$ cat config.mk
export PLATFORM = asap7
export DESIGN_NAME = root_sched_flat
export DESIGN_NICKNAME = d
export VERILOG_FILES = /design/src/rtl/root_sched_pkg.sv /design/src/rtl/root_sched_if.sv /design/src/rtl/root_sched_rr_arbiter.sv /design/src/rtl/root_sched.sv /design/src/flat_wrapper.sv
export SDC_FILE = /design/constraint.sdc
export NUM_CORES = 1
export LEC_CHECK = 0
export BUFFER_PORTS_ARGS = -buffer_cell BUFx2_ASAP7_75t_R
export CAP_MARGIN = 25
export CORE_ASPECT_RATIO = 0.5
export CORE_MARGIN = 1.5
export CORE_UTILIZATION = 40
export CORNER = TC
export CTS_BUF_LIST = BUFx8_ASAP7_75t_R
export DETAILED_ROUTE_END_ITERATION = 8
export GPL_TIMING_DRIVEN = 0
export PLACE_DENSITY = 0.74
export SYNTH_ARGS = -nofsm -noshare
export SYNTH_HDL_FRONTEND = slang
export SYNTH_SLANG_ARGS = --single-unit
export TNS_END_PERCENT = 1
$ cat constraint.sdc
# times in ps, capacitances in fF
create_clock -name clk -period 470 [get_ports clk]
set_input_delay 70.5 -clock clk [delete_from_list [all_inputs] [get_ports clk]]
set_output_delay 70.5 -clock clk [all_outputs]
set_load 1 [all_outputs]
$ cat src/rtl/root_sched_pkg.sv
// rtl/root_sched_pkg.sv - shared types, constants and helpers for the square-root job scheduler
package root_sched_pkg;

    // Operand / result width of the shared root core.
    localparam int DW = 32;

    // Scheduler FSM states.
    typedef enum logic [2:0] {
        ST_IDLE    = 3'd0,
        ST_GRANT   = 3'd1,
        ST_RESTART = 3'd2,
        ST_SETTLE  = 3'd3,
        ST_ISSUE   = 3'd4,
        ST_WAIT    = 3'd5,
        ST_RESP    = 3'd6
    } state_t;

    // Ceiling log2, evaluated at elaboration for register widths.
    function automatic int clog2(input int value);
        int r;
        r = 0;
        while ((1 << r) < value) begin
            r = r + 1;
        end
        return r;
    endfunction

endpackage

$ cat src/rtl/root_sched_if.sv
// rtl/root_sched_if.sv - requester and root-core signal bundle for root_sched
//
// Requester side : req_valid/req_data/req_ready (operand handshake),
//                  resp_valid/resp_ready/resp_data/resp_err (result handshake).
// Core side      : core_rst_n/core_din_rdy/core_din (restart + operand strobe),
//                  core_dout/core_dout_rdy (result + level done).
// modport slave  : the scheduler.
// modport master : the requesters and the root core around it.
interface root_sched_if
    import root_sched_pkg::*;
#(
    parameter int NREQ = 4
);
    logic [NREQ-1:0]    req_valid;
    logic [DW*NREQ-1:0] req_data;
    logic [NREQ-1:0]    req_ready;
    logic [NREQ-1:0]    resp_valid;
    logic [NREQ-1:0]    resp_ready;
    logic [DW-1:0]      resp_data;
    logic               resp_err;
    logic               core_rst_n;
    logic               core_din_rdy;
    logic [DW-1:0]      core_din;
    logic [DW-1:0]      core_dout;
    logic               core_dout_rdy;

    modport slave (
        input  req_valid,
        input  req_data,
        output req_ready,
        output resp_valid,
        input  resp_ready,
        output resp_data,
        output resp_err,
        output core_rst_n,
        output core_din_rdy,
        output core_din,
        input  core_dout,
        input  core_dout_rdy
    );

    modport master (
        output req_valid,
        output req_data,
        input  req_ready,
        input  resp_valid,
        output resp_ready,
        input  resp_data,
        input  resp_err,
        input  core_rst_n,
        input  core_din_rdy,
        input  core_din,
        output core_dout,
        output core_dout_rdy
    );

endinterface

$ cat src/rtl/root_sched_rr_arbiter.sv
// rtl/root_sched_rr_arbiter.sv - combinational round-robin priority picker
//
// Ports:
//   req       in  NREQ  request vector
//   ptr       in  PW    highest-priority index this round (must be < NREQ)
//   grant     out NREQ  one-hot winner (0 when no request)
//   grant_idx out PW    index of the winner (0 when no request)
//   any       out 1     at least one request present
module rr_arbiter
    import root_sched_pkg::*;
#(
    parameter int NREQ = 4,
    parameter int PW   = (clog2(NREQ) < 1) ? 1 : clog2(NREQ)
)(
    input  logic [NREQ-1:0] req,
    input  logic [PW-1:0]   ptr,
    output logic [NREQ-1:0] grant,
    output logic [PW-1:0]   grant_idx,
    output logic            any
);

    // One extra bit so ptr + k never overflows before the modulo fold.
    logic [PW:0]   sum;
    logic [PW-1:0] idx;

    // Scan ptr, ptr+1, ... wrapping modulo NREQ; the first hit wins.
    // The wrap is an explicit subtract so non-power-of-2 NREQ works.
    always_comb begin
        grant     = '0;
        grant_idx = '0;
        any       = 1'b0;
        sum       = '0;
        idx       = '0;
        for (int k = 0; k < NREQ; k++) begin
            sum = {1'b0, ptr} + (PW+1)'(k);
            if (sum >= (PW+1)'(NREQ)) begin
                sum = sum - (PW+1)'(NREQ);
            end
            idx = sum[PW-1:0];
            if (!any && req[idx]) begin
                any        = 1'b1;
                grant[idx] = 1'b1;
                grant_idx  = idx;
            end
        end
    end

endmodule

$ cat src/rtl/root_sched.sv
// rtl/root_sched.sv - round-robin scheduler sharing one integer square-root core among NREQ requesters
//
// Ports:
//   clk  in  clock
//   rst  in  asynchronous active-low reset
//   bus  root_sched_if.slave:
//     req_valid/req_data  -> operand offer per requester, req_ready one-hot accept pulse
//     resp_valid/resp_ready/resp_data/resp_err -> result to the job owner
//     core_rst_n/core_din_rdy/core_din -> core restart pulse and operand strobe
//     core_dout/core_dout_rdy          <- core result and level done
//
// One job at a time: GRANT picks a requester, RESTART pulses the core reset,
// SETTLE idles, ISSUE strobes the operand, WAIT watches done or the timeout,
// RESP holds the answer until the owner accepts it.
module root_sched
    import root_sched_pkg::*;
#(
    parameter int NREQ    = 4,
    parameter int SETTLE  = 2,
    parameter int TIMEOUT = 64
)(
    input  logic         clk,
    input  logic         rst,
    root_sched_if.slave  bus
);

    localparam int PW = (clog2(NREQ) < 1) ? 1 : clog2(NREQ);
    localparam int TW = clog2(TIMEOUT) + 1;
    localparam int SW = clog2(SETTLE) + 1;

    state_t          state;
    state_t          state_nx;
    logic [PW-1:0]   ptr;
    logic [PW-1:0]   owner;
    logic [DW-1:0]   operand;
    logic [TW-1:0]   timer;
    logic [SW-1:0]   settle_cnt;
    logic [DW-1:0]   resp_data_q;
    logic            resp_err_q;
    logic            core_rst_n_q;

    logic [NREQ-1:0] grant;
    logic [PW-1:0]   grant_idx;
    logic            grant_any;
    logic [DW-1:0]   grant_data;
    logic            last_settle;
    logic            timed_out;
    logic            owner_ready;

    rr_arbiter #(
        .NREQ (NREQ),
        .PW   (PW)
    ) u_arb (
        .req       (bus.req_valid),
        .ptr       (ptr),
        .grant     (grant),
        .grant_idx (grant_idx),
        .any       (grant_any)
    );

    always_comb begin
        grant_data = '0;
        for (int i = 0; i < NREQ; i++) begin
            if (grant_idx == PW'(i)) begin
                grant_data = bus.req_data[i*DW +: DW];
            end
        end
    end

    assign last_settle = (settle_cnt == SW'(SETTLE - 1));
    assign timed_out   = (timer == TW'(TIMEOUT - 1));
    // Only the owner's accept bit matters; the others are ignored.
    assign owner_ready = bus.resp_ready[owner];

    always_ff @(posedge clk or negedge rst) begin
        if (!rst) begin
            state <= ST_IDLE;
        end else begin
            state <= state_nx;
        end
    end

    always_comb begin
        state_nx         = state;
        bus.req_ready    = '0;
        bus.resp_valid   = '0;
        bus.core_din_rdy = 1'b0;
        bus.core_din     = '0;
        case (state)
            ST_IDLE: begin
                if (|bus.req_valid) begin
                    state_nx = ST_GRANT;
                end
            end
            ST_GRANT: begin
                // Requests may have been withdrawn since IDLE; then nobody is granted.
                bus.req_ready = grant;
                state_nx      = grant_any ? ST_RESTART : ST_IDLE;
            end
            ST_RESTART: begin
                state_nx = ST_SETTLE;
            end
            ST_SETTLE: begin
                if (last_settle) begin
                    state_nx = ST_ISSUE;
                end
            end
            ST_ISSUE: begin
                bus.core_din_rdy = 1'b1;
                bus.core_din     = operand;
                state_nx         = ST_WAIT;
            end
            ST_WAIT: begin
                bus.core_din = operand;
                if (bus.core_dout_rdy || timed_out) begin
                    state_nx = ST_RESP;
                end
            end
            ST_RESP: begin
                for (int i = 0; i < NREQ; i++) begin
                    bus.resp_valid[i] = (owner == PW'(i));
                end
                if (owner_ready) begin
                    state_nx = ST_IDLE;
                end
            end
            default: begin
                state_nx = ST_IDLE;
            end
        endcase
    end

    always_ff @(posedge clk or negedge rst) begin
        if (!rst) begin
            ptr          <= '0;
            owner        <= '0;
            operand      <= '0;
            timer        <= '0;
            settle_cnt   <= '0;
            resp_data_q  <= '0;
            resp_err_q   <= 1'b0;
            core_rst_n_q <= 1'b0;
        end else begin
            // Registered so the core stays in reset while rst is low and
            // sees exactly one low cycle, aligned with RESTART, per job.
            core_rst_n_q <= (state_nx != ST_RESTART);
            case (state)
                ST_GRANT: begin
                    if (grant_any) begin
                        owner   <= grant_idx;
                        operand <= grant_data;
                        // The winner drops to lowest priority for the next round.
                        ptr     <= (grant_idx == PW'(NREQ - 1)) ? '0 : grant_idx + 1'b1;
                    end
                end
                ST_RESTART: begin
                    settle_cnt <= '0;
                end
                ST_SETTLE: begin
                    settle_cnt <= settle_cnt + 1'b1;
                end
                ST_ISSUE: begin
                    timer <= '0;
                end
                ST_WAIT: begin
                    timer <= timer + 1'b1;
                    // Done is checked first so a result in the last cycle still wins.
                    if (bus.core_dout_rdy) begin
                        resp_data_q <= bus.core_dout;
                        resp_err_q  <= 1'b0;
                    end else if (timed_out) begin
                        resp_data_q <= '0;
                        resp_err_q  <= 1'b1;
                    end
                end
                default: begin
                end
            endcase
        end
    end

    assign bus.resp_data  = resp_data_q;
    assign bus.resp_err   = resp_err_q;
    assign bus.core_rst_n = core_rst_n_q;

endmodule

$ cat src/flat_wrapper.sv
// flat-port wrapper written by rule: the top's interface ports become plain ports
module root_sched_flat import root_sched_pkg::*;
#(
    parameter int NREQ    = 4,
    parameter int SETTLE  = 2,
    parameter int TIMEOUT = 64
)
  (clk, rst, bus_req_valid, bus_req_data, bus_req_ready, bus_resp_valid, bus_resp_ready, bus_resp_data, bus_resp_err, bus_core_rst_n, bus_core_din_rdy, bus_core_din, bus_core_dout, bus_core_dout_rdy);
  root_sched_if #(.NREQ(NREQ)) bus_i ();
  input  logic clk;
  input  logic rst;
  input wire logic [$bits(bus_i.req_valid)-1:0] bus_req_valid;
  input wire logic [$bits(bus_i.req_data)-1:0] bus_req_data;
  output wire logic [$bits(bus_i.req_ready)-1:0] bus_req_ready;
  output wire logic [$bits(bus_i.resp_valid)-1:0] bus_resp_valid;
  input wire logic [$bits(bus_i.resp_ready)-1:0] bus_resp_ready;
  output wire logic [$bits(bus_i.resp_data)-1:0] bus_resp_data;
  output wire logic [$bits(bus_i.resp_err)-1:0] bus_resp_err;
  output wire logic [$bits(bus_i.core_rst_n)-1:0] bus_core_rst_n;
  output wire logic [$bits(bus_i.core_din_rdy)-1:0] bus_core_din_rdy;
  output wire logic [$bits(bus_i.core_din)-1:0] bus_core_din;
  input wire logic [$bits(bus_i.core_dout)-1:0] bus_core_dout;
  input wire logic [$bits(bus_i.core_dout_rdy)-1:0] bus_core_dout_rdy;
  assign bus_i.req_valid = bus_req_valid;
  assign bus_i.req_data = bus_req_data;
  assign bus_req_ready = bus_i.req_ready;
  assign bus_resp_valid = bus_i.resp_valid;
  assign bus_i.resp_ready = bus_resp_ready;
  assign bus_resp_data = bus_i.resp_data;
  assign bus_resp_err = bus_i.resp_err;
  assign bus_core_rst_n = bus_i.core_rst_n;
  assign bus_core_din_rdy = bus_i.core_din_rdy;
  assign bus_core_din = bus_i.core_din;
  assign bus_i.core_dout = bus_core_dout;
  assign bus_i.core_dout_rdy = bus_core_dout_rdy;
  root_sched #(.NREQ(NREQ), .SETTLE(SETTLE), .TIMEOUT(TIMEOUT)) u_core (.clk(clk), .rst(rst), .bus(bus_i));
endmodule
$ cat asap7_excerpts/config.mk
# From asap7/config.mk (excerpt)
# A value set with ?= is a default, which the design's own settings replace.
export DONT_USE_CELLS          = *x1p*_ASAP7* *xp*_ASAP7*
export DONT_USE_CELLS          += SDF* ICG*
export PLACE_DENSITY ?= 0.60
export MIN_ROUTING_LAYER       ?= M2
export MIN_CLK_ROUTING_LAYER   ?= M4
export MAX_ROUTING_LAYER       ?= M7
$ cat asap7_excerpts/tech.lef
# From asap7/lef/asap7_tech_1x_201209.lef (excerpt)
LAYER M1
  TYPE ROUTING ;
  DIRECTION VERTICAL ;
  PITCH 0.036 ;
  WIDTH 0.018 ;
END M1
LAYER M2
  TYPE ROUTING ;
  DIRECTION HORIZONTAL ;
  WIDTH 0.018 ;
  PITCH 0.045 0.036 ;
END M2
LAYER M3
  TYPE ROUTING ;
  DIRECTION VERTICAL ;
  PITCH 0.036 ;
  WIDTH 0.018 ;
END M3
LAYER M4
  TYPE ROUTING ;
  DIRECTION HORIZONTAL ;
  PITCH 0.048 ;
  WIDTH 0.024 ;
END M4
LAYER M5
  TYPE ROUTING ;
  DIRECTION VERTICAL ;
  PITCH 0.048 ;
  WIDTH 0.024 ;
END M5
LAYER M6
  TYPE ROUTING ;
  DIRECTION HORIZONTAL ;
  PITCH 0.064 ;
  WIDTH 0.032 ;
END M6
LAYER M7
  TYPE ROUTING ;
  DIRECTION VERTICAL ;
  PITCH 0.064 ;
  WIDTH 0.032 ;
  TYPE ROUTING ;
  DIRECTION VERTICAL ;
END M7
# From asap7/lef/asap7sc7p5t_28_R_1x_220121a.lef (excerpt)
SITE asap7sc7p5t
  CLASS CORE ;
  SIZE 0.054 BY 0.270 ;
END asap7sc7p5t
$ cat asap7_excerpts/setRC.tcl
# From asap7/setRC.tcl (excerpt)
# Resistance in kohm and capacitance in fF, per um of wire. Final timing uses extracted values instead.
set_layer_rc -layer M2 -resistance 4.62311E-02 -capacitance 1.84542E-01
set_layer_rc -layer M3 -resistance 3.63251E-02 -capacitance 1.53955E-01
set_layer_rc -layer M4 -resistance 2.03083E-02 -capacitance 1.89434E-01
set_layer_rc -layer M5 -resistance 1.93005E-02 -capacitance 1.71593E-01
set_layer_rc -layer M6 -resistance 1.18619E-02 -capacitance 1.76146E-01
set_layer_rc -layer M7 -resistance 1.25311E-02 -capacitance 1.47030E-01
set_wire_rc -signal -resistance 3.23151E-02 -capacitance 1.73323E-01
set_wire_rc -clock -resistance 5.13971E-02 -capacitance 1.44549E-01
$ cat asap7_excerpts/cells.lib
/* An excerpt, not the whole library; the values are those that the flow read. It holds, for a
   selection of cell families, the type with the most instances after synthesis of run 1. It also
   covers part of the worst setup path after layout of run 1. Delay tables are given for some arcs
   of that path. All files have the units and conditions of the first. Other cells, attributes and
   tables are omitted. */
/* asap7/lib/NLDM/asap7sc7p5t_AO_RVT_TT_nldm_211120.lib.gz */
library (asap7sc7p5t_AO_RVT_TT_nldm_211120) {
  delay_model : table_lookup;
  capacitive_load_unit (1,ff);
  leakage_power_unit : "1pW";
  time_unit : "1ps";
  voltage_unit : "1V";
  nom_temperature : 25;
  nom_voltage : 0.7;
  operating_conditions (PVT_0P7V_25C) {
    process : 1;
    temperature : 25;
    voltage : 0.7;
  }
  lu_table_template (delay_template_7x7_x1) {
    variable_1 : input_net_transition;
    variable_2 : total_output_net_capacitance;
  }
  cell (AO21x2_ASAP7_75t_R) {
    area : 0.10206;
    pin (Y) {
      direction : output;
      function : "(A1 * A2) + (B)";
      max_capacitance : 92.16;
      timing () {
        related_pin : "A1";
        timing_sense : positive_unate;
        timing_type : combinational;
        cell_fall (delay_template_7x7_x1) {
          index_1 ("5, 10, 20, 40, 80, 160, 320");
          index_2 ("1.44, 2.88, 5.76, 11.52, 23.04, 46.08, 92.16");
          values ( \
            "24.2869, 27.7812, 33.5188, 43.5906, 62.6349, 100.13, 174.899", \
            "25.6917, 29.1681, 34.9186, 45.0047, 64.0458, 101.542, 176.311", \
            "28.9825, 32.4551, 38.2093, 48.3022, 67.3462, 104.846, 179.63", \
            "35.1656, 38.66, 44.4161, 54.5548, 73.5718, 111.081, 185.851", \
            "44.5791, 48.2551, 54.2084, 64.4383, 83.5897, 121.102, 195.862", \
            "57.4978, 61.4716, 67.5228, 78.0676, 97.2472, 134.912, 209.729", \
            "75.2702, 79.7476, 86.4822, 97.1886, 116.34, 153.848, 228.79" \
          );
        }
      }
    }
    pin (A1) {
      direction : input;
      capacitance : 0.556339;
    }
    pin (A2) {
      direction : input;
      capacitance : 0.5718;
    }
    pin (B) {
      direction : input;
      capacitance : 0.572446;
    }
  }
}
/* asap7/lib/NLDM/asap7sc7p5t_INVBUF_RVT_TT_nldm_220122.lib.gz */
library (asap7sc7p5t_INVBUF_RVT_TT_nldm_211120) {
  cell (INVx1_ASAP7_75t_R) {
    area : 0.04374;
    leakage_power () {
      value : 51.1588;
    }
    pin (Y) {
      direction : output;
      function : "!A";
      max_capacitance : 46.08;
    }
    pin (A) {
      direction : input;
      capacitance : 0.619928;
    }
  }
}
/* asap7/lib/NLDM/asap7sc7p5t_OA_RVT_TT_nldm_211120.lib.gz */
library (asap7sc7p5t_OA_RVT_TT_nldm_211120) {
  cell (OA211x2_ASAP7_75t_R) {
    area : 0.11664;
    leakage_power () {
      value : 158.446;
    }
    pin (Y) {
      direction : output;
      function : "(A1 * B * C) + (A2 * B * C)";
      max_capacitance : 92.16;
    }
    pin (A1) {
      direction : input;
      capacitance : 0.488092;
    }
    pin (A2) {
      direction : input;
      capacitance : 0.516908;
    }
    pin (B) {
      direction : input;
      capacitance : 0.393812;
    }
    pin (C) {
      direction : input;
      capacitance : 0.404454;
    }
  }
}
/* asap7/lib/NLDM/asap7sc7p5t_SEQ_RVT_TT_nldm_220123.lib */
library (asap7sc7p5t_SEQ_RVT_TT_nldm_220123) {
  lu_table_template (delay_template_7x7) {
    variable_1 : input_net_transition;
    variable_2 : total_output_net_capacitance;
  }
  cell (DFFASRHQNx1_ASAP7_75t_R) {
    area : 0.37908;
    leakage_power () {
      value : 288.555;
    }
    pin (QN) {
      direction : output;
      function : "IQN";
      max_capacitance : 46.08;
      timing () {
        related_pin : "CLK";
        timing_sense : non_unate;
        timing_type : rising_edge;
        cell_fall (delay_template_7x7) {
          index_1 ("5, 10, 20, 40, 80, 160, 320");
          index_2 ("0.72, 1.44, 2.88, 5.76, 11.52, 23.04, 46.08");
          values ( \
            "52.3163, 58.133, 67.2161, 80.6453, 102.26, 141.037, 216.121", \
            "54.0278, 59.8579, 68.9454, 82.3745, 103.994, 142.767, 217.848", \
            "57.3852, 63.2169, 72.3062, 85.7377, 107.359, 146.133, 221.215", \
            "63.0432, 68.8819, 77.9739, 91.4094, 113.046, 151.79, 226.828", \
            "71.2421, 77.1001, 86.1947, 99.6339, 121.274, 160.028, 235.072", \
            "82.509, 88.3227, 97.4044, 110.844, 132.466, 171.227, 246.26", \
            "97.6352, 103.419, 112.47, 125.896, 147.549, 186.348, 261.403" \
          );
        }
      }
    }
    pin (CLK) {
      direction : input;
      capacitance : 0.462899;
    }
    pin (D) {
      direction : input;
      capacitance : 0.561679;
    }
    pin (RESETN) {
      direction : input;
      capacitance : 0.73979;
    }
    pin (SETN) {
      direction : input;
      capacitance : 1.07945;
    }
    ff (IQN,IQNN) {
      clear : "!SETN";
      clocked_on : "CLK";
      next_state : "!D";
      preset : "!RESETN";
    }
  }
}
/* asap7/lib/NLDM/asap7sc7p5t_SIMPLE_RVT_TT_nldm_211120.lib.gz */
library (asap7sc7p5t_SIMPLE_RVT_TT_nldm_211120) {
  cell (NAND2x1_ASAP7_75t_R) {
    area : 0.08748;
    leakage_power () {
      value : 91.2355;
    }
    pin (Y) {
      direction : output;
      function : "(!A) + (!B)";
      max_capacitance : 46.08;
    }
    pin (A) {
      direction : input;
      capacitance : 0.990183;
    }
    pin (B) {
      direction : input;
      capacitance : 0.990331;
    }
  }
  cell (NOR2x1_ASAP7_75t_R) {
    area : 0.08748;
    leakage_power () {
      value : 82.0628;
    }
    pin (Y) {
      direction : output;
      function : "(!A * !B)";
      max_capacitance : 46.08;
    }
    pin (A) {
      direction : input;
      capacitance : 1.00136;
    }
    pin (B) {
      direction : input;
      capacitance : 1.01718;
    }
  }
}
### Use of the excerpt's cells after synthesis of run 1

Instances and area:

| cell | count | area of all instances (µm²) |
|---|---|---|
| DFFASRHQNx1 | 82 | 31.085 |
| OA211x2 | 68 | 7.932 |
| INVx1 | 50 | 2.187 |
| NAND2x1 | 40 | 3.499 |
| NOR2x1 | 37 | 3.237 |
| AO21x2 | 2 | 0.204 |
| other types (31) | 275 | 29.685 |
| all cells | 554 | 77.828 |

### Worst setup path after layout of run 1, arc by arc

With extracted wires. A load is pins plus wire; the timer also models wire resistance, so a delay can differ from the table's value at that load.

| start of the path | value |
|---|---|
| path kind | register to output |
| clock arrival at the launching flip-flop | 54.8 ps |

Arcs:

| cell | timing arc | transitions | input wire delay (ps) | input slew (ps) | fanout | load capacitance (fF) | arc delay (ps) | output arrival (ps) |
|---|---|---|---|---|---|---|---|---|
| DFFASRHQNx1 | CLK -> QN | rise -> fall | 0.0 | 18.0 | 4 | 4.77 | 80.0 | 134.9 |
| BUFx6f | A -> Y | fall -> fall | 0.7 | 53.7 | 10 | 7.98 | 33.7 | 169.3 |
| AO21x2 | A1 -> Y | fall -> fall | 1.1 | 16.3 | 3 | 2.95 | 31.2 | 201.6 |
| AOI211x1 | A2 -> Y | fall -> rise | 0.4 | 16.8 | 8 | 5.79 | 45.1 | 247.1 |
| BUFx3 | A -> Y | rise -> rise | 0.5 | 86.1 | 10 | 7.61 | 42.1 | 289.6 |
| AND2x2 | B -> Y | rise -> rise | 1.0 | 29.6 | 1 | 0.59 | 24.4 | 315.0 |
| BUFx2 | A -> Y | rise -> rise | 0.0 | 8.6 | 1 | 1.40 | 18.3 | 333.3 |

| end of the path | value |
|---|---|
| arrival time | 333.5 ps |
| data required time | 399.5 ps |
| slack | 66.0 ps |

==> flow_metrics.py, run 1 <==
metrics = {
    "status": {
        "status": "complete, no violations",
    },
    "final_layout": {
        "nets": 1063,
        "final_core_util_pct": 54.5,
        "fillerInstances": 1079,
        "diodes": 0,
        "drive_above_1_share_pct": 53.4,
        "multi_input_area_um2": 39.7,
        "regArea_um2": 31.1,
        "area_delta_synth_final_pct": 34.1,
    },
    "drt": {
        "drtAntennaViolNets": 0,
        "drt_iter0_drc": 222,
        "vias": 7280,
        "avgViaCountPerCell": 7.51,
        "top_layer": "M5",
        "drt-total-wl_mm": 2.40,
        "wl_m3_mm": 1.13,
        "first_pass_iters": 4,
        "drc_errors": 0,
        "routedWlPerCell_um": 2.48,
        "wl_m2_um": 810,
        "wl_m4_um": 274,
    },
    "floorplan": {
        "core-area_um2": 192,
        "rows": 36,
        "io_pins": 246,
        "start_util_pct": 40.6,
        "dieWidth_um": 22.7,
        "dieHeight_um": 12.9,
        "dieArea_um2": 292,
    },
    "sta": {
        "fin_ws_ps": 66.0,
        "grt_setup_unrepaired": "no",
        "finalMaxSlewViolations": 0,
        "final.setup.tns_ps": 0,
        "finalCritPeriodShare_pct": 86.0,
        "final_hold_viol_count": 0,
        "timing.hold.ws_ps": 28.5,
        "maxSlewHeadroom_pct": 58.8,
        "clock.fmax_mhz": 2480,
        "worst_clock_skew_ps": 3.47,
        "fin_crit_ps": 404,
        "setup_viol": 0,
        "tightest_slew_ps": 132,
    },
    "setup_path": {
        "cp_max_fo": 10,
        "ff2ff_path_depth": 6,
        "worst-path-stages": 6,
        "critPathTopFamily": "buffers and inverters",
        "cp.arrival_ps": 334,
        "path_cells": "BUFx6f > AO21x2 > AOI211x1 > BUFx3 > AND2x2 > BUFx2",
        "critPathKind": "register to primary output",
        "end_kind": "primary output",
        "cp_data_required_time_ps": 400,
        "cpMaxStageDelayCell": "DFFASRHQNx1",
        "crit_buf_inv": 3,
        "cp_slowest_stage_delay_ps": 80,
        "critPathLaunchType": "register",
    },
    "placed_design": {
        "pre_cts_ws_ps": 126,
        "hpwl_mm": 1.90,
        "gp_congestion": 0.589,
        "io_buffers": 245,
    },
    "synthesis": {
        "synth-seq-area-share_pct": 39.9,
        "yosysTopAreaCellShare_pct": 39.9,
        "synth_cell_type_count": 37,
        "ys_seq_elements": 82,
        "yosysMostFrequentCell": "DFFASRHQNx1",
        "synthFlopType": "DFFASRHQNx1",
        "synth_area_per_cell_um2": 0.140,
        "postSynth.asyncResetShare_pct": 100,
        "yosysWarnings": 1,
        "synth_common_cells": "DFFASRHQNx1 (82), OA211x2 (68), OA21x2 (66)",
        "synthCells": 554,
        "yosys.area.top_type": "DFFASRHQNx1",
        "ys_top_cells_by_area": "DFFASRHQNx1 (40%), OA211x2 (10%), OA21x2 (8.7%), AO32x1 (4.9%), AO221x1 (4.7%)",
        "synth_area_um2": 77.8,
    },
    "clock_network": {
        "clock_latency_ps": 55,
        "path_clk_slew_ps": 18,
        "cts.path.max_buffers": 2,
        "cts_tree": "done",
        "htree_levels": 3,
        "cts_inserted_buffers": 9,
        "cts_setup_buffers": 0,
        "cts_root_buffer": "BUFx8",
        "ctsHoldBuffers": 0,
        "cts_resized": 0,
        "cts_sinks": 82,
    },
    "global_routing": {
        "grt_pass1_wl_mm": 3.62,
        "grt_max_degree": 43,
        "track_usage_pct": 9.72,
        "grt_pass1_vias": 6853,
        "grt.overflow.total": 0,
    },
    "pwr": {
        "vdd_drop_max_v": 0.00283,
        "p_per_area_nw_per_um2": 12100,
        "p_leak_nw": 78.1,
    },
    "flow_run": {
        "maxCapViolCount": 0,
    },
    "min_path": {
        "hold_path_class": "input port to asynchronous set/reset pin",
    },
}
==> through the flow <==
| stage | std cells | area [um2] | total power, W |
|---|---|---|---|
| after floorplan | 635 | 81.4 | 0.000944 |
| after global placement | 952 | 101 | 0.00110 |
| after detailed placement | 953 | 102 | 0.00111 |
| after CTS | 969 | 104 | 0.00127 |
| after global routing | 969 | 104 | 0.00132 |
| final | 969 | 104 | 0.00127 |
==> state kept, by name (all words and copies together), names as in the netlist <==
| signal | count |
|---|---|
| u_core.settle_cnt | 2 |
| u_core.bus.resp_err | 1 |
| u_core.timer | 7 |
| u_core.ptr | 2 |
| u_core.state | 3 |
| u_core.bus.resp_data | 32 |
| u_core.bus.core_rst_n | 1 |
| u_core.operand | 32 |
| u_core.owner | 2 |
==> cell families after synthesis <==
kind of cell | synth area share (%)
flip-flops | 39.9
other | 0.0562
AND/OR/NAND/NOR | 14.7
buffers and inverters | 8.94
AO/OA/AOI/OAI | 36.3
==> layout make-up <==
type | instances | area share (%)
tie | 82 | 3.44
timing repair buffer | 246 | 17.5
sequential | 82 | 29.8
inverter | 53 | 2.31
clock buffer | 10 | 1.68
buffer | 51 | 4.36
clock inverter | 6 | 0.782
multi-input combinational | 367 | 38.1
tap | 72 | 2.01
==> cell usage in the layout, fill, tap and decap left out, types with 3 or more instances in the layout <==
cell	synthesis	routed
AND2x2	10	10
AND3x1	20	20
AO21x1	21	21
AO221x1	25	25
AO22x1	3	3
AO32x1	33	33
AOI21x1	3	3
BUFx2	32	276
BUFx3	9	10
BUFx6f	9	9
BUFx8	0	10
DFFASRHQNx1	82	82
INVx1	50	50
INVx4	1	3
NAND2x1	40	40
NOR2x1	37	37
OA211x2	68	68
OA21x2	66	66
OA31x2	8	8
OAI21x1	5	5
OR2x2	5	5
OR3x1	5	5
OR4x1	3	3
TIEHIx1	1	82
==> where the power goes <==
group	switching, W	total (W)	internal [W]	leakage, nW
sequential	0.0000651	0.000408	0.000343	14.2
clock	0.0000849	0.000165	0.0000800	3.13
combinational	0.000329	0.000694	0.000365	60.7
total	0.000479	0.00127	0.000788	78.1
==> layer usage <==
| metal | vias up | global-route usage (%) |
|---|---|---|
| M1 | 2637 | - |
| M2 | 3905 | 19.8 |
| M3 | 561 | 19.4 |
| M4 | 177 | 4.11 |
| M5 | 0 | 4.41 |
| M6 | 0 | 0 |
| M7 | - | 0 |
==> worst paths after layout <==
check	startpoint	to	slack, ps
setup / recovery	u_core.ptr[0]	bus_req_ready[1]	66
hold / removal	rst	u_core.bus.resp_data[5]	28
setup reg to reg	u_core.ptr[0]	u_core.operand[22]	160
hold reg to reg	u_core.timer[6]	u_core.timer[6]	60
max in group asynchronous	rst	u_core.operand[0]	333
min in group clk	bus_core_dout[27]	u_core.bus.resp_data[27]	37
==> worst register-to-register path, stage by stage (launching register included) <==
cell and delay (ps):
DFFASRHQNx1 80, BUFx6f 34, AO21x2 32, AOI211x1 45
BUFx3 43, AO221x1 36, OA21x2 22
Note: power is estimated with default switching activity, not from simulation.
==> run 2: changes to the inputs <==
--- a/config.mk
+++ b/config.mk
@@ -15,6 +15,7 @@
 export DETAILED_ROUTE_END_ITERATION = 8
 export GPL_TIMING_DRIVEN = 0
 export PLACE_DENSITY = 0.74
+export RECOVER_POWER = 50
 export SYNTH_ARGS = -nofsm -noshare
 export SYNTH_HDL_FRONTEND = slang
 export SYNTH_SLANG_ARGS = --single-unit
==> run 2 against run 1 <==
Flip-flop and latch count unchanged. Largest power group unchanged. Highest routed layer unchanged. Power about the same. Cell count unchanged. Via count up 1.1%. Maximum frequency down 0.67%. Utilization down 0.20 points.
==> flow_metrics.py, run 2 (synthesized netlist as in run 1, its figures left out) <==
metrics = {
    "status": {
        "status": "complete, no violations",
    },
    "final_layout": {
        "layout_commonest_cell": "BUFx2",
        "diodes": 0,
        "final_area_um2": 104,
        "area_delta_synth_final_pct": 33.6,
        "final_cell_mix": "BUFx2 (278), DFFASRHQNx1 (82), TIEHIx1 (82), OA211x2 (68), OA21x2 (66)",
        "nets": 1063,
        "drive_above_1_share_pct": 53.4,
    },
    "drt": {
        "drc_errors": 0,
        "drt_iter0_drc": 220,
        "drt-total-wl_mm": 2.41,
        "routedWlPerCell_um": 2.49,
        "first_pass_iters": 4,
        "avgViaCountPerCell": 7.60,
        "vias": 7360,
        "drtAntennaViolNets": 0,
    },
    "setup_path": {
        "cp.arrival_ps": 336,
        "critPathKind": "register to primary output",
        "critPathLaunchType": "register",
        "end_kind": "primary output",
        "cp_data_required_time_ps": 400,
        "cp_max_fo": 10,
    },
    "sta": {
        "finalMaxSlewViolations": 0,
        "maxSlewHeadroom_pct": 35.7,
        "setup_viol": 0,
        "clock.fmax_mhz": 2460,
        "final_hold_viol_count": 0,
        "fin_ws_ps": 63.3,
        "grt_setup_unrepaired": "no",
        "finalCritPeriodShare_pct": 86.5,
        "fin_crit_ps": 407,
        "final.setup.tns_ps": 0,
        "worst_clock_skew_ps": 4.06,
        "tightest_slew_ps": 206,
    },
    "min_path": {
        "hold_path_class": "input port to register",
    },
    "global_routing": {
        "grt_pass1_wl_mm": 3.62,
        "track_usage_pct": 9.72,
        "grt_pass1_vias": 6853,
        "grt.overflow.total": 0,
        "grt_max_degree": 43,
    },
    "clock_network": {
        "cts_tree": "done",
        "cts_root_buffer": "BUFx8",
        "cts_sinks": 82,
        "cts.path.max_buffers": 2,
        "cts_inserted_buffers": 9,
        "cts_resized": 0,
        "clock_latency_ps": 56,
        "cts_setup_buffers": 0,
        "ctsHoldBuffers": 0,
        "htree_levels": 3,
        "path_clk_slew_ps": 19,
    },
    "placed_design": {
        "hpwl_mm": 1.90,
        "io_buffers": 245,
        "gp_congestion": 0.589,
        "pre_cts_ws_ps": 126,
        "dpl_cell_area_um2": 102,
    },
    "pwr": {
        "pwr-share-clk_pct": 13.0,
        "pwr-share-comb_pct": 54.8,
        "vdd_drop_max_v": 0.00283,
        "p_leak_nw": 77.4,
        "p_sw_w": 0.000480,
        "seq_power_share_pct": 32.2,
        "p_int_w": 0.000787,
        "power_w": 0.00127,
        "swShare_pct": 37.9,
        "p_per_area_nw_per_um2": 12200,
    },
    "floorplan": {
        "core-area_um2": 192,
        "dieHeight_um": 12.9,
        "start_util_pct": 40.6,
        "rows": 36,
        "dieWidth_um": 22.7,
        "io_pins": 246,
        "dieArea_um2": 292,
    },
    "flow_run": {
        "maxCapViolCount": 0,
    },
}
[run 2: changes by cell type in the layout (fill, tap and decap cells not counted)]
cell	change
BUFx2	+2
BUFx24	-1
BUFx3	-1
[run 2: critical path: stages, from the launching register on]
cell	delay, ps
DFFASRHQNx1	80
BUFx6f	33
AO21x2	31
AOI211x1	47
BUFx3	42
AND2x2	24
BUFx2	19
[run 2: routing by layer]
| metal | GRT usage [%] | wire length, um |
|---|---|---|
| M2 | 19.8 | 814 |
| M6 | 0 | 0 |
| M5 | 4.41 | 196 |
| M7 | 0 | 0 |
| M3 | 19.4 | 1130 |
| M4 | 4.11 | 272 |
[run 2: path summary, 6_finish.rpt]
path | cells past startpoint | from | slack [ps] | endpoint
setup reg to reg | 6 | u_core.ptr[0] | 158 | u_core.operand[22]
max in group asynchronous | 2 | rst | 259 | u_core.operand[25]
hold / removal | 2 | bus_core_dout[30] | 37 | u_core.bus.resp_data[30]
hold reg to reg | 1 | u_core.timer[6] | 61 | u_core.timer[6]
min in group asynchronous | 1 | rst | 43 | u_core.bus.resp_data[5]
setup / recovery | 6 | u_core.ptr[0] | 63 | bus_req_ready[1]
[run 2: power by group through the flow]
stage	registers, W	logic (W)	clock network (W)
2_1_floorplan	0.000406	0.000539	0
3_3_place_gp	0.000413	0.000684	0
3_5_place_dp	0.000414	0.000693	0
4_1_cts	0.000409	0.000695	0.000167
5_1_grt	0.000414	0.000728	0.000174
6_report	0.000408	0.000694	0.000165
[run 2: final cells by class]
class                           count  area (um2)
Fill cell                        1080        87.6
Tap cell                           72        2.10
Buffer                             51        4.55
Clock buffer                       10        1.75
Inverter                           53        2.41
Timing Repair Buffer              246        17.9
Tie cell                           82        3.59
Sequential cell                    82        31.1
Multi-Input combinational cell    367        39.7
Clock inverter                      6       0.816
[run 2: metrics by stage]
step / instances / utilization, % / hold WS (ps)
4_1_cts: 969 / 54.5 / 30.7
3_3_place_gp: 952 / 52.9 / 60.5
5_1_grt: 969 / 54.3 / 34.0
6_report: 969 / 54.3 / 37.1
2_1_floorplan: 635 / - / 49.3
3_5_place_dp: 953 / 53.1 / 60.9
==> run 3: changes to the inputs <==
==> constraint.sdc (replaced) <==
# times in ps, capacitances in fF
create_clock -name clk -period 380 [get_ports clk]
set_input_delay 57 -clock clk [delete_from_list [all_inputs] [get_ports clk]]
set_output_delay 57 -clock clk [all_outputs]
set_load 1 [all_outputs]
==> run 3 against run 2 <==
Global-route usage hardly changed. Utilization is 0.091 points higher. Die area stayed put. Setup slack worse by 48 ps. Count of clock-buffer cells in the layout stayed put. Worst hold slack worse by 13 ps. Register-to-register slack worse by 81 ps.
==> flow_metrics.py, run 3 (synthesized netlist as in run 1, its figures left out) <==
metrics = {
    "sta": {
        "setup_viol": 0,
        "timing.hold.ws_ps": 23.9,
        "clock.fmax_mhz": 2740,
        "maxSlewHeadroom_pct": 37.9,
        "final_hold_viol_count": 0,
        "finalMaxSlewViolations": 0,
        "finalCritPeriodShare_pct": 96.0,
        "fin_ws_ps": 15.0,
        "fin_crit_ps": 365,
        "final.setup.tns_ps": 0,
        "worst_clock_skew_ps": 4.24,
        "grt_setup_unrepaired": "no",
        "tightest_slew_ps": 199,
    },
    "final_layout": {
        "nets": 1064,
        "regArea_um2": 31.1,
        "final_area_um2": 104,
        "final_cell_mix": "BUFx2 (276), DFFASRHQNx1 (82), TIEHIx1 (82), OA211x2 (68), OA21x2 (66)",
        "fillerInstances": 1078,
        "final_core_util_pct": 54.4,
        "multi_input_area_um2": 39.8,
        "drive_above_1_share_pct": 53.6,
        "diodes": 0,
        "area_delta_synth_final_pct": 33.8,
        "layout_commonest_cell": "BUFx2",
    },
    "placed_design": {
        "pre_cts_ws_ps": 55.3,
        "dpl_cell_area_um2": 102,
        "io_buffers": 245,
        "gp_congestion": 0.589,
        "hpwl_mm": 1.90,
    },
    "global_routing": {
        "grt_max_degree": 43,
        "grt_pass1_wl_mm": 3.62,
        "track_usage_pct": 9.74,
        "grt_pass1_vias": 6862,
        "grt.overflow.total": 0,
    },
    "drt": {
        "drtAntennaViolNets": 0,
        "drt_iter0_drc": 231,
        "routedWlPerCell_um": 2.48,
        "first_pass_iters": 4,
        "drt-total-wl_mm": 2.41,
        "drc_errors": 0,
        "avgViaCountPerCell": 7.46,
        "vias": 7234,
    },
    "setup_path": {
        "cp_data_required_time_ps": 323,
        "cp_max_fo": 10,
        "critPathLaunchType": "register",
        "end_kind": "primary output",
        "cp.arrival_ps": 308,
        "critPathKind": "register to primary output",
        "ff2ff_path_depth": 6,
    },
    "clock_network": {
        "cts_inserted_buffers": 9,
        "cts_sinks": 82,
        "cts_tree": "done",
        "clock_latency_ps": 56,
        "htree_levels": 3,
        "cts_root_buffer": "BUFx8",
        "ctsHoldBuffers": 0,
        "path_clk_slew_ps": 19,
        "cts.path.max_buffers": 2,
    },
    "pwr": {
        "swShare_pct": 37.9,
        "p_leak_nw": 77.7,
        "pwr-share-comb_pct": 54.8,
        "p_int_w": 0.000975,
        "p_sw_w": 0.000594,
        "seq_power_share_pct": 32.2,
        "p_per_area_nw_per_um2": 15100,
        "vdd_drop_max_v": 0.00352,
        "pwr-share-clk_pct": 13.0,
    },
    "floorplan": {
        "dieArea_um2": 292,
        "dieHeight_um": 12.9,
        "core-area_um2": 192,
        "start_util_pct": 40.6,
        "dieWidth_um": 22.7,
        "rows": 36,
        "io_pins": 246,
    },
    "flow_run": {
        "maxCapViolCount": 0,
    },
    "status": {
        "status": "complete, no violations",
    },
    "min_path": {
        "hold_path_class": "input port to register",
        "hold_path_depth": 2,
    },
}
## run 3: cell type report
| type | instances | area share, % |
|---|---|---|
| sequential | 82 | 29.8 |
| buffer | 51 | 4.40 |
| multi-input combinational | 367 | 38.2 |
| clock inverter | 6 | 0.784 |
| timing repair buffer | 247 | 17.3 |
| inverter | 53 | 2.31 |
| tap | 72 | 2.02 |
| tie | 82 | 3.44 |
| clock buffer | 10 | 1.68 |
## run 3: per-stage QoR
step	power, W	instances
6_report	0.00157	970
5_1_grt	0.00163	970
4_1_cts	0.00157	970
3_5_place_dp	0.00137	953
3_3_place_gp	0.00136	952
2_1_floorplan	0.00117	635
## run 3: path summary, 6_finish.rpt
| check | slack [ps] | start | endpoint |
|---|---|---|---|
| worst max-delay path | 15 | u_core.state[2] | bus_core_din[6] |
| worst min-delay path | 24 | bus_core_dout[27] | u_core.bus.resp_data[27] |
| worst max register to register | 77 | u_core.ptr[0] | u_core.operand[20] |
| worst min register to register | 60 | u_core.timer[6] | u_core.timer[6] |
| max in group asynchronous | 183 | rst | u_core.operand[25] |
| min in group asynchronous | 30 | rst | u_core.bus.resp_data[5] |
## run 3: layer usage
| layer | routed length, um | share of wire, % | GRT usage, % | up-vias |
|---|---|---|---|---|
| M7 | 0 | 0 | 0 | - |
| M6 | 0 | 0 | 0 | 0 |
| M5 | 194 | 8.1 | 4.43 | 0 |
| M4 | 276 | 11 | 4.23 | 178 |
| M3 | 1130 | 47 | 19.4 | 581 |
| M2 | 810 | 34 | 19.8 | 3836 |
| M1 | - | - | - | 2639 |
## run 3: timing repair
action	CTS	global route
setup buffers	1	0
endpoints found under the hold margin	0	0
gates resized for setup	1	2
gates cloned	0	0
endpoints found under the setup margin	23	6
## run 3: power by group through the flow
stage	combinational, W	clock, W	sequential [W]
3_5_place_dp	0.000857	0	0.000512
4_1_cts	0.000862	0.000207	0.000505
5_1_grt	0.000903	0.000215	0.000512
2_1_floorplan	0.000666	0	0.000502
6_report	0.000861	0.000204	0.000505
3_3_place_gp	0.000846	0	0.000510
## run 3: worst max-delay path, stage by stage (launching register included)
cell and delay [ps]:
DFFASRHQNx1 80, INVx1 36, NAND2x2 38, BUFx2 52
NOR2x1 18, BUFx2 23
